[config.mk]
export PLATFORM = asap7
export DESIGN_NAME = reservoir_state_update
export DESIGN_NICKNAME = d
export VERILOG_FILES = /design/src/rtl/reservoir_state_update.sv
export SDC_FILE = /design/constraint.sdc
export NUM_CORES = 1
export LEC_CHECK = 0
export BUFFER_PORTS_ARGS = -buffer_cell BUFx4_ASAP7_75t_R
export CAP_MARGIN = 15
export CORE_ASPECT_RATIO = 0.9
export CORE_MARGIN = 0.75
export CORE_UTILIZATION = 47
export CORNER = WC
export CTS_BUF_LIST = BUFx4_ASAP7_75t_R
export CTS_CLUSTER_DIAMETER = 10
export CTS_CLUSTER_SIZE = 8
export DETAILED_ROUTE_END_ITERATION = 8
export GPL_TIMING_DRIVEN = 0
export HOLD_SLACK_MARGIN = 8.0
export PLACE_DENSITY = 0.68
export SETUP_SLACK_MARGIN = 30.0
export SYNTH_ARGS = -nofsm -noshare
export SYNTH_HDL_FRONTEND = slang
export SYNTH_SLANG_ARGS = --single-unit
[constraint.sdc]
# times in ps, capacitances in fF
create_clock -name clk -period 1020 [get_ports clk]
set_clock_uncertainty 15 [all_clocks]
set_input_delay 0 -clock clk [delete_from_list [all_inputs] [get_ports clk]]
set_output_delay 0 -clock clk [all_outputs]
set_load 2 [all_outputs]
[src/rtl/reservoir_state_update.sv]
// reservoir_state_update: rescales 16 Q16.16 multiplier results to Q8.8, hard-tanh clamps them and
// leaks them into a 16-entry Q8.8 reservoir state. Define RES_SAT_COUNT_EN to build the saturation counter.
module reservoir_state_update #(
    parameter int LEAK_SHIFT = 2
) (
    input  logic        clk,
    input  logic        rst_n,
    input  logic        start,
    input  logic        clear,
    output logic [3:0]  prod_addr,
    input  logic [31:0] prod_data,
    input  logic [3:0]  state_addr,
    output logic [15:0] state_data,
    output logic        busy,
    output logic        done,
    output logic [4:0]  sat_cnt
);
    typedef enum logic [1:0] {IDLE, RUN, DONE} fsm_t;

    fsm_t               fsm_q, fsm_d;
    logic [3:0]         addr_q, addr_d, widx_q, widx_d;
    logic [1:0]         vld_q, vld_d;
    logic               done_q, done_d;
    logic [15:0]        rd_q, rd_d;
    logic [15:0]        mem_q [16];
    logic [15:0]        mem_d [16];
    logic               go, unused_lo;
    logic signed [23:0] u;
    logic signed [10:0] u_sat, x_old, diff, delta, x_sum;

    assign go        = (fsm_q == IDLE) && start;
    assign unused_lo = ^prod_data[7:0];
    assign u         = $signed(prod_data[31:8]);
    assign u_sat     = (u > 24'sd256) ? 11'sd256 : (u < -24'sd256) ? -11'sd256 : u[10:0];
    assign x_old     = mem_q[widx_q][10:0];
    assign diff      = u_sat - x_old;
    assign delta     = diff >>> LEAK_SHIFT;
    assign x_sum     = x_old + delta;

    // vld_q[0]: an index was presented this cycle; vld_q[1]: its registered data is on prod_data now
    always_comb begin
        fsm_d  = fsm_q;
        addr_d = addr_q;
        widx_d = widx_q;
        mem_d  = mem_q;
        vld_d  = {vld_q[0], go || (fsm_q == RUN && addr_q != 4'd15)};
        done_d = fsm_q == DONE;
        rd_d   = mem_q[state_addr];
        if (go) begin
            fsm_d  = RUN;
            addr_d = '0;
            widx_d = '0;
        end else if (fsm_q == IDLE && clear) begin
            for (int k = 0; k < 16; k++) mem_d[k] = '0;
        end
        if (fsm_q == RUN && addr_q != 4'd15) addr_d = addr_q + 4'd1;
        if (vld_q[1]) begin
            mem_d[widx_q] = {{5{x_sum[10]}}, x_sum};
            widx_d        = widx_q + 4'd1;
            if (widx_q == 4'd15) fsm_d = DONE;
        end
        if (fsm_q == DONE) fsm_d = IDLE;
    end

    always_ff @(posedge clk or negedge rst_n) begin
        if (!rst_n) begin
            fsm_q  <= IDLE;
            addr_q <= '0;
            widx_q <= '0;
            vld_q  <= '0;
            done_q <= 1'b0;
            rd_q   <= '0;
            for (int k = 0; k < 16; k++) mem_q[k] <= '0;
        end else begin
            fsm_q  <= fsm_d;
            addr_q <= addr_d;
            widx_q <= widx_d;
            vld_q  <= vld_d;
            done_q <= done_d;
            rd_q   <= rd_d;
            mem_q  <= mem_d;
        end
    end

`ifdef RES_SAT_COUNT_EN
    logic [4:0] cnt_q, cnt_d, sat_q, sat_d;

    always_comb begin
        cnt_d = go ? 5'd0 : (vld_q[1] && (u > 24'sd256 || u < -24'sd256)) ? cnt_q + 5'd1 : cnt_q;
        sat_d = (fsm_q == DONE) ? cnt_q : sat_q;
    end

    always_ff @(posedge clk or negedge rst_n) begin
        if (!rst_n) begin
            cnt_q <= '0;
            sat_q <= '0;
        end else begin
            cnt_q <= cnt_d;
            sat_q <= sat_d;
        end
    end

    assign sat_cnt = sat_q;
`else
    assign sat_cnt = '0;
`endif

    assign prod_addr  = addr_q;
    assign state_data = rd_q;
    assign busy       = fsm_q != IDLE;
    assign done       = done_q;
endmodule

[asap7_excerpts/config.mk]
# Some lines of asap7/config.mk
# The design's config.mk overrides what is set with ?=.
export DONT_USE_CELLS          = *x1p*_ASAP7* *xp*_ASAP7*
export DONT_USE_CELLS          += SDF* ICG*
export IO_PLACER_H             ?= M4
export IO_PLACER_V             ?= M5
export MIN_ROUTING_LAYER       ?= M2
export MIN_CLK_ROUTING_LAYER   ?= M4
export MAX_ROUTING_LAYER       ?= M7
[asap7_excerpts/tech.lef]
# Some lines of asap7/lef/asap7_tech_1x_201209.lef
LAYER M1
  TYPE ROUTING ;
  DIRECTION VERTICAL ;
  PITCH 0.036 ;
  WIDTH 0.018 ;
END M1
LAYER M2
  TYPE ROUTING ;
  DIRECTION HORIZONTAL ;
  WIDTH 0.018 ;
  PITCH 0.045 0.036 ;
END M2
LAYER M3
  TYPE ROUTING ;
  DIRECTION VERTICAL ;
  PITCH 0.036 ;
  WIDTH 0.018 ;
END M3
LAYER M4
  TYPE ROUTING ;
  DIRECTION HORIZONTAL ;
  PITCH 0.048 ;
  WIDTH 0.024 ;
END M4
LAYER M5
  TYPE ROUTING ;
  DIRECTION VERTICAL ;
  PITCH 0.048 ;
  WIDTH 0.024 ;
END M5
LAYER M6
  TYPE ROUTING ;
  DIRECTION HORIZONTAL ;
  PITCH 0.064 ;
  WIDTH 0.032 ;
END M6
LAYER M7
  TYPE ROUTING ;
  DIRECTION VERTICAL ;
  PITCH 0.064 ;
  WIDTH 0.032 ;
  TYPE ROUTING ;
  DIRECTION VERTICAL ;
END M7
# Some lines of asap7/lef/asap7sc7p5t_28_R_1x_220121a.lef
SITE asap7sc7p5t
  CLASS CORE ;
  SIZE 0.054 BY 0.270 ;
END asap7sc7p5t
[asap7_excerpts/setRC.tcl]
# Some lines of asap7/setRC.tcl
# Resistance in kohm and capacitance in fF, per um of wire. Final timing uses extracted values instead.
set_layer_rc -layer M2 -resistance 4.62311E-02 -capacitance 1.84542E-01
set_layer_rc -layer M3 -resistance 3.63251E-02 -capacitance 1.53955E-01
set_layer_rc -layer M4 -resistance 2.03083E-02 -capacitance 1.89434E-01
set_layer_rc -layer M5 -resistance 1.93005E-02 -capacitance 1.71593E-01
set_layer_rc -layer M6 -resistance 1.18619E-02 -capacitance 1.76146E-01
set_layer_rc -layer M7 -resistance 1.25311E-02 -capacitance 1.47030E-01
set_wire_rc -signal -resistance 3.23151E-02 -capacitance 1.73323E-01
set_wire_rc -clock -resistance 5.13971E-02 -capacitance 1.44549E-01
[asap7_excerpts/cells.lib]
/* Excerpt of the cell library that the flow read, with its values unchanged. Cells: for some kinds
   of gate, the type with the most total area after synthesis of run 1. It also covers part of the
   worst setup path after synthesis of run 1. Some of that path's arcs have their delay table, with
   only the index points near the path's slews and loads. Where several tables fit an arc's edges,
   the slowest sets its delay; tables that set no delay on this path are left out. The other tables
   are samples, cut to their first index points. All files have the units and conditions of the
   first. Everything else is left out. */
/* asap7/lib/NLDM/asap7sc7p5t_AO_RVT_SS_nldm_211120.lib.gz */
library (asap7sc7p5t_AO_RVT_SS_nldm_211120) {
  delay_model : table_lookup;
  capacitive_load_unit (1,ff);
  leakage_power_unit : "1pW";
  time_unit : "1ps";
  voltage_unit : "1V";
  nom_temperature : 100;
  nom_voltage : 0.63;
  operating_conditions (PVT_0P63V_100C) {
    process : 1;
    temperature : 100;
    voltage : 0.63;
  }
  lu_table_template (delay_template_7x7_x1) {
    variable_1 : input_net_transition;
    variable_2 : total_output_net_capacitance;
  }
  cell (AO21x1_ASAP7_75t_R) {
    area : 0.08748;
    leakage_power () {
      value : 1595.57;
    }
    pin (Y) {
      direction : output;
      function : "(A1 * A2) + (B)";
      timing () {
        related_pin : "B";
        timing_sense : positive_unate;
        timing_type : combinational;
        when : "(!A1 * A2)";
        cell_fall (delay_template_7x7_x1) {
          index_1 ("10, 20, 40");
          index_2 ("0.72, 1.44");
          values ( \
            "32.5565, 37.1781", \
            "34.9007, 39.5338", \
            "39.6074, 44.2429" \
          );
        }
      }
    }
    pin (A1) {
      direction : input;
      capacitance : 0.514506;
    }
    pin (A2) {
      direction : input;
      capacitance : 0.528252;
    }
    pin (B) {
      direction : input;
      capacitance : 0.529141;
    }
  }
}
/* asap7/lib/NLDM/asap7sc7p5t_INVBUF_RVT_SS_nldm_220122.lib.gz */
library (asap7sc7p5t_INVBUF_RVT_SS_nldm_211120) {
  lu_table_template (delay_template_7x7_x1) {
    variable_1 : input_net_transition;
    variable_2 : total_output_net_capacitance;
  }
  cell (BUFx2_ASAP7_75t_R) {
    area : 0.0729;
    pin (Y) {
      direction : output;
      function : "A";
      timing () {
        related_pin : "A";
        timing_sense : positive_unate;
        timing_type : combinational;
        cell_fall (delay_template_7x7_x1) {
          index_1 ("20, 40");
          index_2 ("5.76, 11.52, 23.04");
          values ( \
            "45.5072, 60.0092, 88.1342", \
            "52.5143, 66.8659, 94.9252" \
          );
        }
      }
    }
    pin (A) {
      direction : input;
      capacitance : 0.5065;
    }
  }
}
/* asap7/lib/NLDM/asap7sc7p5t_OA_RVT_SS_nldm_211120.lib.gz */
library (asap7sc7p5t_OA_RVT_SS_nldm_211120) {
  cell (OA211x2_ASAP7_75t_R) {
    area : 0.11664;
    leakage_power () {
      value : 2244.72;
    }
    pin (Y) {
      direction : output;
      function : "(A1 * B * C) + (A2 * B * C)";
    }
    pin (A1) {
      direction : input;
      capacitance : 0.452518;
    }
    pin (A2) {
      direction : input;
      capacitance : 0.481403;
    }
    pin (B) {
      direction : input;
      capacitance : 0.364942;
    }
    pin (C) {
      direction : input;
      capacitance : 0.375156;
    }
  }
}
/* asap7/lib/NLDM/asap7sc7p5t_SEQ_RVT_SS_nldm_220123.lib */
library (asap7sc7p5t_SEQ_RVT_SS_nldm_220123) {
  lu_table_template (delay_template_7x7) {
    variable_1 : input_net_transition;
    variable_2 : total_output_net_capacitance;
  }
  power_lut_template (passive_power_template_7x1) {
    variable_1 : input_transition_time;
  }
  cell (DFFASRHQNx1_ASAP7_75t_R) {
    area : 0.37908;
    leakage_power () {
      value : 4004.39;
    }
    pin (QN) {
      direction : output;
      function : "IQN";
      timing () {
        related_pin : "CLK";
        timing_sense : non_unate;
        timing_type : rising_edge;
        cell_fall (delay_template_7x7) {
          index_1 ("5, 10, 20");
          index_2 ("0.72, 1.44");
          values ( \
            "80.3453, 89.6984", \
            "82.1774, 91.5516", \
            "85.879, 95.2297" \
          );
        }
      }
    }
    pin (CLK) {
      direction : input;
      capacitance : 0.433982;
      internal_power () {
        when : "(!D * !RESETN * !SETN * !QN)";
        rise_power (passive_power_template_7x1) {
          index_1 ("5, 10, 20");
          values ( \
            "0.212268, 0.210696, 0.208206" \
          );
        }
      }
    }
    pin (D) {
      direction : input;
      capacitance : 0.527811;
    }
    pin (RESETN) {
      direction : input;
      capacitance : 0.704025;
    }
    pin (SETN) {
      direction : input;
      capacitance : 1.02641;
    }
    ff (IQN,IQNN) {
      clear : "!SETN";
      clocked_on : "CLK";
      next_state : "!D";
      preset : "!RESETN";
    }
  }
}
/* asap7/lib/NLDM/asap7sc7p5t_SIMPLE_RVT_SS_nldm_211120.lib.gz */
library (asap7sc7p5t_SIMPLE_RVT_SS_nldm_211120) {
  lu_table_template (delay_template_7x7_x1) {
    variable_1 : input_net_transition;
    variable_2 : total_output_net_capacitance;
  }
  cell (AND2x2_ASAP7_75t_R) {
    area : 0.08748;
    pin (Y) {
      direction : output;
      function : "(A * B)";
      timing () {
        related_pin : "A";
        timing_sense : positive_unate;
        timing_type : combinational;
        cell_fall (delay_template_7x7_x1) {
          index_1 ("10, 20, 40, 80");
          index_2 ("1.44, 2.88");
          values ( \
            "31.3607, 36.1011", \
            "34.9035, 39.6551", \
            "42.3114, 47.0452", \
            "54.4402, 59.4088" \
          );
        }
      }
    }
    pin (A) {
      direction : input;
      capacitance : 0.447496;
    }
    pin (B) {
      direction : input;
      capacitance : 0.490388;
    }
  }
  cell (FAx1_ASAP7_75t_R) {
    area : 0.20412;
    pin (CON) {
      direction : output;
      function : "(!A * !B) + (!A * !CI) + (!B * !CI)";
      timing () {
        related_pin : "CI";
        timing_sense : negative_unate;
        timing_type : combinational;
        when : "(!A * B)";
        cell_rise (delay_template_7x7_x1) {
          index_1 ("10, 20, 40");
          index_2 ("1.44, 2.88");
          values ( \
            "38.8267, 57.3897", \
            "41.5366, 60.1928", \
            "47.5405, 66.3862" \
          );
        }
      }
    }
    pin (SN) {
      direction : output;
      function : "(A * B * !CI) + (A * !B * CI) + (!A * B * CI) + (!A * !B * !CI)";
    }
    pin (A) {
      direction : input;
      capacitance : 1.68142;
    }
    pin (B) {
      direction : input;
      capacitance : 1.83977;
    }
    pin (CI) {
      direction : input;
      capacitance : 1.3961;
    }
  }
  cell (NAND2x1_ASAP7_75t_R) {
    area : 0.08748;
    leakage_power () {
      value : 1019.9;
    }
    pin (Y) {
      direction : output;
      function : "(!A) + (!B)";
    }
    pin (A) {
      direction : input;
      capacitance : 0.924899;
    }
    pin (B) {
      direction : input;
      capacitance : 0.924444;
    }
  }
  cell (OR4x1_ASAP7_75t_R) {
    area : 0.10206;
    pin (Y) {
      direction : output;
      function : "(A) + (B) + (C) + (D)";
      timing () {
        related_pin : "D";
        timing_sense : positive_unate;
        timing_type : combinational;
        cell_fall (delay_template_7x7_x1) {
          index_1 ("10, 20");
          index_2 ("0.72, 1.44, 2.88");
          values ( \
            "57.9101, 64.2198, 74.318", \
            "59.705, 66.0229, 76.118" \
          );
        }
      }
    }
    pin (A) {
      direction : input;
      capacitance : 0.553988;
    }
    pin (B) {
      direction : input;
      capacitance : 0.50988;
    }
    pin (C) {
      direction : input;
      capacitance : 0.505853;
    }
    pin (D) {
      direction : input;
      capacitance : 0.524946;
    }
  }
  cell (XNOR2x2_ASAP7_75t_R) {
    area : 0.16038;
    pin (Y) {
      direction : output;
      function : "(A * B) + (!A * !B)";
      timing () {
        related_pin : "A";
        timing_sense : positive_unate;
        timing_type : combinational;
        when : "B";
        cell_fall (delay_template_7x7_x1) {
          index_1 ("20, 40, 80");
          index_2 ("1.44, 2.88, 5.76");
          values ( \
            "44.5678, 50.1728, 59.2004", \
            "49.4433, 54.9427, 63.961", \
            "57.8082, 63.5247, 72.6546" \
          );
        }
      }
    }
    pin (A) {
      direction : input;
      capacitance : 0.902191;
    }
    pin (B) {
      direction : input;
      capacitance : 0.858791;
    }
  }
}
The excerpt's cells in the synthesized netlist of run 1
instances and area
  library cell      number  total area (µm²)
  DFFASRHQNx1       285     108.038
  OA211x2           181     21.112
  NAND2x1           201     17.583
  AO21x1            194     16.971
  BUFx2             155     11.300
  XNOR2x2           26      4.170
  AND2x2            39      3.412
  OR4x1             21      2.143
  FAx1              3       0.612
  other types (37)  1008    94.099
  all cells         2113    279.440

Cell delays on the worst setup path before layout of run 1
Ideal clock, no wire load.

start of the path
  path type = register -> register
  launch clock arrival = 0.0 ps

arc by arc
  library cell  timing arc  transitions   input slew (ps)  load (fF)  arc delay (ps)
  DFFASRHQNx1   CLK -> QN   rise -> fall  0.0              1.12       83.7
  BUFx6f        A -> Y      fall -> fall  40.5             5.04       38.4
  BUFx6f        A -> Y      fall -> fall  16.5             8.37       33.5
  BUFx3         A -> Y      fall -> fall  21.3             5.80       39.6
  AND2x2        A -> Y      fall -> fall  26.6             0.53       34.3
  AO21x1        B -> Y      fall -> fall  11.3             0.48       31.3
  OA211x2       A2 -> Y     fall -> fall  14.1             0.52       47.1
  OR4x1         D -> Y      fall -> fall  19.8             1.39       65.6
  BUFx2         A -> Y      fall -> fall  29.6             6.51       50.7
  XNOR2x2       A -> Y      fall -> fall  39.2             0.77       46.7
  XNOR2x2       B -> Y      fall -> rise  15.7             1.84       46.9
  FAx1          B -> CON    rise -> fall  22.6             1.95       39.2
  MAJx2         A -> Y      fall -> fall  56.7             0.88       51.9
  MAJx2         C -> Y      fall -> fall  17.2             1.86       46.4
  FAx1          CI -> CON   fall -> rise  21.2             1.76       46.1
  AO31x2        B -> Y      rise -> rise  82.2             1.72       59.2
  AO221x1       B2 -> Y     rise -> rise  25.1             2.39       51.0
  AND4x1        C -> Y      rise -> rise  44.0             1.99       61.2
  OR2x2         A -> Y      rise -> rise  40.6             1.38       39.2
  BUFx2         A -> Y      rise -> rise  17.5             4.34       39.2
  AO221x1       A1 -> Y     rise -> rise  36.5             0.53       46.5

end of the path
  arrival time = 997.7 ps
  required time = 968.9 ps
  path slack = -28.8 ps

==> results of run 1 <==
path summary, 6_finish.rpt:
| kind | endpoint | slack (ps) | depth (start not counted) |
|---|---|---|---|
| setup / recovery | mem_q[217] | -60 | 19 |
| hold / removal | state_data[8] | 27 | 6 |
| setup reg to reg | mem_q[217] | -60 | 19 |
| hold reg to reg | vld_q[1] | 53 | 1 |
| max in group asynchronous | mem_q[203] | 792 | 10 |
| min in group asynchronous | fsm_q[0] | 30 | 9 |
final cells by class:
class                      count  area share
tap                          213      0.0190
sequential                   285       0.331
inverter                     289      0.0392
tie                          290      0.0389
buffer                       185      0.0594
clock inverter                 1    0.000179
timing repair buffer         171      0.0552
multi-input combinational   1352       0.443
clock buffer                  46      0.0144
logic make-up after synthesis:
| logic type | after synthesis | synth area share |
|---|---|---|
| flip-flops | 285 | 0.387 |
| AND/OR/NAND/NOR | 638 | 0.210 |
| buffers and inverters | 474 | 0.0998 |
| XOR/XNOR | 29 | 0.0166 |
| adder cells (fa/ha/maj) | 6 | 0.00360 |
| AO/OA/AOI/OAI | 679 | 0.283 |
| other | 2 | 0.000313 |
cell usage in the layout, fill, tap and decap left out, types with 21 or more instances in the layout:
cell type / Yosys / final
DFFASRHQNx1: 285 / 285
TIEHIx1: 1 / 285
INVx1: 284 / 282
BUFx2: 155 / 198
NAND2x1: 201 / 195
AO21x1: 194 / 192
OA211x2: 181 / 181
AND3x1: 151 / 150
OR3x1: 108 / 108
BUFx4: 0 / 95
AO221x1: 75 / 75
OA21x2: 70 / 70
OAI21x1: 66 / 66
BUFx6f: 5 / 53
NOR2x1: 44 / 43
AO221x2: 40 / 40
AND2x2: 39 / 38
XNOR2x2: 26 / 26
AND4x1: 28 / 25
BUFx12f: 5 / 22
NOR3x1: 22 / 21
worst min-delay path, cell delays in order:
cell,delay [ps]
BUFx2,23
BUFx2,26
BUFx4,39
BUFx2,38
BUFx2,41
AO21x1,43
what timing repair did:
action                     in CTS  in global routing
setup buffers                  44                 37
cloned                          5                 12
pin swaps                      22                 40
hold endpoints to repair      339                  0
hold buffers                   21                  0
setup endpoints to repair     174                177
flip-flops by register name, summed over array words and instances, names as in the netlist:
| name | cells |
|---|---|
| prod_addr | 4 |
| mem_q | 256 |
| widx_q | 4 |
| fsm_q | 2 |
| done | 1 |
| state_data | 16 |
| vld_q | 2 |
stage by stage:
step / hold slack (ps) / worst slack [ps] / area [sq um] / TNS [ps]
finish: 27.3 / -60.1 / 326 / -6241
detailed placement: -13.7 / -139 / 307 / -12173
global route: 13.7 / -83.6 / 326 / -8989
global placement: 66.4 / -127 / 306 / -11390
CTS: 17.5 / -43.7 / 319 / -2691
floorplan: -43.2 / 11.1 / 294 / 0
metal layers:
layer / up-vias / GRT usage / share of wire
M7: - / 0 / 0
M6: 0 / 0 / 0.00080
M5: 8 / 0.0217 / 0.019
M4: 235 / 0.0660 / 0.18
M3: 2508 / 0.300 / 0.47
M2: 13300 / 0.358 / 0.32
M1: 8127 / - / -
==> impl_metrics.ini, run 1 <==
[synth]
synth-seq-area-share = 0.387
synth.area.top_cells = DFFASRHQNx1, OA211x2, NAND2x1
syn_area_per_cell_sq_um = 0.132
syn_inst = 2113
async_flop_share = 1.00
synth_top_cell_by_area = DFFASRHQNx1
synth_top_area_frac = 0.387
synth_commonest_cells = DFFASRHQNx1, INVx1, NAND2x1, AO21x1, OA211x2
yosys_register_bits = 285
synth_most_common_cell = DFFASRHQNx1
yosysWarnings = 1
synth_cell_types = 46
syn_area_sq_um = 279
ys.flop_type = DFFASRHQNx1

[die]
die-area_sq_um = 670
ioPinCount = 67
die_y_microns = 24.6
die_w_microns = 27.2
start_util = 0.475
core_area_sq_um = 589
rows = 85

[worst_hold_path]
min_path_type = in2reg
holdCritStartpoint = state_addr[2]

[placed_design]
dp_cells = 2666
portBuffers = 49
dp_hpwl_microns = 6400
gp_congestion = 0.643

[routing]
drt-vias-per-instance = 8.55
ant_nets = 0
firstDrtPassIters = 5
drc_errors = 0
num_vias = 24200
routed_wl_microns = 8760
wl_per_cell_microns = 3.09
wl_m2_microns = 2840
wl_m4_microns = 1600
first_iter_violations = 844
dr_wl_m3_microns = 4140

[clock_tree]
clkSlewWorstSetupHoldPaths_ps = 29
cts_tree = built
numClockSinks = 285
h-tree-depth = 2
cts-root-buf = BUFx4
cts_max_path_buffers = 3
clk_latency_ps = 153
cts_buffers = 41

[sta]
fmax_ghz = 0.926
setup_viol = 138
hold_viol_final = 0
rsz0062_at_grt = yes
post-route-period-util = 1.06
finalWorstPathRequiredPeriod_ps = 1080
final-max-slew-violation-count = 0
relSlewSlack = 0.123
final.setup.worst_slack_ps = -60.1
tightest_slew_ps = 281

[setup_path]
cp.arrival_ps = 1184
critPathLaunchType = flip-flop
r2r_start = widx_q[1]
cp_max_fo = 7
path_class = reg2reg
cpLargestDelayFamily = compound AO/OA/AOI/OAI gates
cp-startpoint = widx_q[1]
cp_num_buf_inv = 4
cp_slowest_cell = DFFASRHQNx1
critPathRequiredTime_ps = 1124
worstPathCellList = BUFx3, OR2x2, BUFx6f, OA211x2, OA211x2, OR4x1, BUFx6f, OA211x2, AOI211x1, OA22x2, XNOR2x2, MAJx2, FAx1, AO31x2, AO221x1, AND4x2, OR2x6, BUFx6f, AO221x1
cpPeakStageDelay_ps = 120
end_kind = flip-flop

[grt]
grt_max_degree = 93
grt_pass1_wl_microns = 12400
grt.total_usage = 0.152
gr-total-overflow = 0
grt_pass1_vias = 20400

[finish]
final_util = 0.554
diodes = 0
instances_no_fill = 2832
num-nets-final = 2658
syn2layout_area_growth_pct = 16.7
multi_input_area_sq_um = 144
register_area_sq_um = 108
fill_cells = 3295
drive_above_1_share = 0.312

[run]
maxCapViolCount = 0

[outcome]
status = finished with violations
violations = setup timing
Power of run 1 is left out: the tool's default activity adds up to more than one toggle a clock period on the data nets, which glitch-free logic cannot reach.
==> run 2: changes to the inputs <==
ABC_AREA = 1   (was unset)
CTS_CLUSTER_DIAMETER = 50   (was 10)
==> run 2 against run 1 <==
  * The flow still finishes with violations (setup timing)
  * Critical endpoint is now mem_q[231]
  * Critical path type unchanged
  * Die area down 1.7%
  * Critical path depth up 4
  * Worst setup slack better by 53 ps
  * Cell area down 2.9%
==> impl_metrics.ini, run 2 <==
[outcome]
status = finished with violations
violations = setup timing

[synth]
yosysWarnings = 1
yosys_register_bits = 285
syn_area_sq_um = 274
synth-seq-area-share = 0.394
synth.area.top_cells = DFFASRHQNx1, NAND2x1, OR3x1
ys.flop_type = DFFASRHQNx1
syn_area_per_cell_sq_um = 0.134
synth_commonest_cells = DFFASRHQNx1, INVx1, NAND2x1, OR3x1, AO21x1
synth_top_area_frac = 0.394
synth_cell_types = 42
synth_most_common_cell = DFFASRHQNx1
syn_inst = 2043
async_flop_share = 1.00
synth_top_cell_by_area = DFFASRHQNx1

[grt]
gr-total-overflow = 0
grt_pass1_wl_microns = 12000
grt_pass1_vias = 19100
grt.total_usage = 0.153
grt_max_degree = 88

[routing]
wl_per_cell_microns = 3.09
ant_nets = 0
highest_layer = M7
drt-vias-per-instance = 8.17
num_vias = 22500
drc_errors = 0
wl_m4_microns = 1550
first_iter_violations = 613
firstDrtPassIters = 4
routed_wl_microns = 8490
dr_wl_m3_microns = 4000
wl_m2_microns = 2650

[placed_design]
gp_congestion = 0.636
dp_hpwl_microns = 6050
portBuffers = 52
post_dp_cell_area_sq_um = 300

[die]
start_util = 0.476
die_y_microns = 24.4
core_area_sq_um = 577
die-area_sq_um = 659
ioPinCount = 67
rows = 84
die_w_microns = 27.0

[clock_tree]
clk_latency_ps = 157
cts_tree = built
cts_buffers = 41
cts_max_path_buffers = 3
clkSlewWorstSetupHoldPaths_ps = 33
numClockSinks = 285
h-tree-depth = 2
cts-root-buf = BUFx4

[sta]
relSlewSlack = 0.227
setup_viol = 29
whs_ps = 12.9
finalWorstPathRequiredPeriod_ps = 1028
tightest_slew_ps = 247
final.setup.worst_slack_ps = -7.55
rsz0062_at_grt = yes
hold_viol_final = 0
final-max-slew-violation-count = 0
fmax_ghz = 0.973
post-route-period-util = 1.01

[finish]
top_register = mem_q
stdcell_area_sq_um = 317
drive_above_1_share = 0.234
syn2layout_area_growth_pct = 15.5
diodes = 0
largest_reg_flops = 256
final_cell_mix = DFFASRHQNx1, TIEHIx1, INVx1
fill_cells = 3076
num-nets-final = 2577

[setup_path]
end_kind = flip-flop
critPathLaunchType = flip-flop
cp.arrival_ps = 1129
cp_max_fo = 10
path_class = reg2reg
critPathRequiredTime_ps = 1121
endpoint = mem_q[231]
r2r_start = widx_q[1]
cp-startpoint = widx_q[1]
reg2reg_depth = 23
reg2reg_slack_ps = -8
r2r-end = mem_q[231]

[worst_hold_path]
min_path_type = in2reg
holdCritStartpoint = state_addr[2]

[run]
maxCapViolCount = 0
run 2: cell count changes after synthesis, moves of 39 or more:
cell and delta:
AO221x1 -74, OR3x1 +64, AO22x1 +82, AO221x2 -40, AND3x1 -111, OAI22x1 +46
AO21x1 -42, OA211x2 -178, NOR2x1 +100, AO32x1 +39, AOI21x1 +103
run 2: logic make-up after synthesis:
logic type | Yosys count | share of synthesized area
adder cells (fa/ha/maj) | 5 | 0.00319
other | 2 | 0.000319
AND/OR/NAND/NOR | 675 | 0.239
XOR/XNOR | 23 | 0.0134
buffers and inverters | 431 | 0.0954
flip-flops | 285 | 0.394
AO/OA/AOI/OAI | 622 | 0.254
run 2: stage by stage:
step                      setup slack [ps]  std cells  TNS [ps]  utilization
after detailed placement              -169       2597    -23000        0.520
after global routing                 -44.7       2747     -3476        0.549
after floorplan                      -5.18       2331     -41.8            -
final                                -7.55       2747     -85.3        0.549
after CTS                            -38.7       2723     -2735        0.544
after global placement                -162       2594    -21658        0.518
run 2: area by class of cell:
type	count	area (sq um)	area share
Tap cell	211	6.15	0.0194
Multi-Input combinational cell	1326	141	0.445
Buffer	181	16.7	0.0527
Sequential cell	285	108	0.341
Timing Repair Buffer	159	16.5	0.0521
Tie cell	290	12.7	0.0400
Inverter	250	11.2	0.0353
Clock buffer	42	4.29	0.0135
Clock inverter	3	0.219	0.000690
run 2: how the worst min path moves through the flow:
| stage | endpoint | slack, ps | cells after the start |
|---|---|---|---|
| floorplan | done | -43 | 0 |
| finish | state_data[7] | 13 | 6 |
| global placement | vld_q[1] | 53 | 1 |
| detailed placement | mem_q[240] | -15 | 1 |
| global route | state_data[7] | 9 | 6 |
| CTS | state_data[7] | 11 | 6 |
run 2: repair_timing:
item	4_1_cts	5_1_grt
endpoints found under the hold margin	328	0
pin swaps	48	31
setup buffers	57	24
hold buffers	17	0
gates cloned	7	0
endpoints found under the setup margin	236	194
run 2: critical path, cell delays in order, from the launching register on:
cell and delay, ps:
DFFASRHQNx1 104, BUFx12 55, BUFx2 36, NOR2x2 30, BUFx6f 48, AOI21x1 22
NAND3x1 39, NAND2x1 27, NOR2x2 32, BUFx6f 35, XNOR2x2 61, NOR2x2 27
NAND2x1 24, AO21x1 50, NAND3x1 33, OAI21x1 24, AOI21x1 27, INVx1 24
FAx1 39, AO21x1 41, AOI21x1 24, XOR2x2 82, BUFx6f 45, AO22x2 32
run 2: routing by layer:
layer,track usage,vias to the layer above
M1,-,7511
M6,0,2
M4,0.0660,254
M2,0.350,12400
M3,0.300,2316
M5,0.0372,10
M7,0,-
Power of run 2 is left out for the same reason.
==> run 3: changes to the inputs <==
CORE_MARGIN = 1.5   (was 0.75)
==> run 3 against run 2 <==
  * The run still ends with setup timing unresolved
  * Critical path depth stayed put
  * Flip-flop and latch count unchanged
  * Count of clock-buffer cells in the layout is the same
  * Sequential share of layout area up 0.15 points
  * Worst setup slack got worse by 25 ps
  * Final cell count down 0.58%
==> impl_metrics.ini, run 3 (synthesized netlist as in run 2, its figures left out) <==
[outcome]
status = finished with violations
violations = setup timing

[run]
maxCapViolCount = 0

[setup_path]
cp-startpoint = widx_q[0]
r2r_start = widx_q[0]
critPathLaunchType = flip-flop
critPathRequiredTime_ps = 1120
path_class = reg2reg
end_kind = flip-flop
cp_max_fo = 10
reg2reg_slack_ps = -33
r2r-end = mem_q[247]
cp.arrival_ps = 1153
endpoint = mem_q[247]
reg2reg_depth = 23

[finish]
top_register = mem_q
largest_reg_flops = 256
diodes = 0
drive_above_1_share = 0.233
final_util = 0.547
syn2layout_area_growth_pct = 15.0
num-nets-final = 2561
stdcell_area_sq_um = 315
final_cell_mix = DFFASRHQNx1, TIEHIx1, INVx1

[grt]
grt-busiest-layer = M2
grt_pass1_vias = 19100
use_m3 = 0.263
grt.total_usage = 0.135
grt_max_degree = 94
grt_pass1_wl_microns = 12000
m2_usage = 0.313
use_m4 = 0.0540
gr-total-overflow = 0

[clock_tree]
h-tree-depth = 2
numClockSinks = 285
clkSlewWorstSetupHoldPaths_ps = 29
cts_buffers = 41
clk_latency_ps = 155
cts_tree = built
cts_max_path_buffers = 3
cts-root-buf = BUFx4

[die]
ioPinCount = 67
die_w_microns = 28.5
die-area_sq_um = 738
rows = 84
core_area_sq_um = 577
start_util = 0.476
die_y_microns = 25.9

[worst_hold_path]
min_path_type = in2reg

[routing]
ant_nets = 0
drc_errors = 0
wl_per_cell_microns = 3.10
num_vias = 22200
first_iter_violations = 514
drt-vias-per-instance = 8.14
firstDrtPassIters = 5
routed_wl_microns = 8470

[placed_design]
dp_hpwl_microns = 6080
place_ws_ps = -168
post_dp_cell_area_sq_um = 300
gp_congestion = 0.639
portBuffers = 52

[sta]
hold_viol_final = 0
finalWorstPathRequiredPeriod_ps = 1053
fmax_ghz = 0.950
rsz0062_at_grt = yes
setup_tns_ps = -2057
post-route-period-util = 1.03
final.setup.worst_slack_ps = -32.6
setup_viol = 139
final-max-slew-violation-count = 0
tightest_slew_ps = 279
relSlewSlack = 0.128
-- run 3: cell count changes in the layout (fill, tap and decap cells not counted), moves of 4 or more --
cell,delta
BUFx2,-18
NOR2x1,+4
AO22x2,+13
AO22x1,-13
NOR2x2,-4
-- run 3: how the worst min path moves through the flow --
stage             startpoint             to  depth (start not counted)
6_report       prod_data[31]      mem_q[91]                          6
5_1_grt        prod_data[31]      mem_q[94]                          6
4_1_cts        prod_data[31]      mem_q[91]                          6
3_5_place_dp           rst_n  state_data[3]                          1
3_3_place_gp        vld_q[0]       vld_q[1]                          1
2_1_floorplan          rst_n           done                          0
-- run 3: metal layers --
metal  part of all wire  wire [microns]
M3                 0.47            3990
M5                0.037             310
M2                 0.33            2760
M7                    0               0
M4                 0.17            1410
M6              0.00047               4
-- run 3: worst max-delay path, cell delays in order, from the launching register on --
cell and delay, ps:
DFFASRHQNx1 131, BUFx10 61, BUFx12f 28, NAND2x2 32, BUFx12f 43, NOR2x1 28
NOR3x1 29, NOR2x1 29, NAND2x1 31, NOR2x1 26, OAI21x1 34, AOI21x1 26
XOR2x2 58, FAx1 49, NAND3x1 39, OAI21x1 24, AOI21x1 34, INVx2 19
FAx1 39, AO21x1 39, AOI21x1 23, XOR2x2 81, BUFx6f 46, AO22x1 33
-- run 3: cell type report --
cell class | instances | area (sq um)
fill | 3025 | 261
multi-input combinational | 1325 | 141
sequential | 285 | 108
buffer | 181 | 16.8
timing repair buffer | 144 | 15.4
tie | 290 | 12.7
inverter | 250 | 11.1
tap | 211 | 6.15
clock buffer | 42 | 4.29
clock inverter | 3 | 0.219
-- run 3: per-stage QoR --
step                      cells  hold slack, ps
final                      2731            17.5
after global routing       2731            8.39
after CTS                  2724            10.3
after detailed placement   2597          -0.335
after global placement     2594            52.9
after floorplan            2331           -43.2
-- run 3: what timing repair did --
action / 4_1_cts / 5_1_grt
setup buffers: 59 / 7
hold buffers: 18 / 0
cloned: 5 / 0
pin swaps: 55 / 19
setup endpoints to repair: 236 / 194
endpoints found under the hold margin: 325 / 0
Power of run 3 is left out for the same reason.
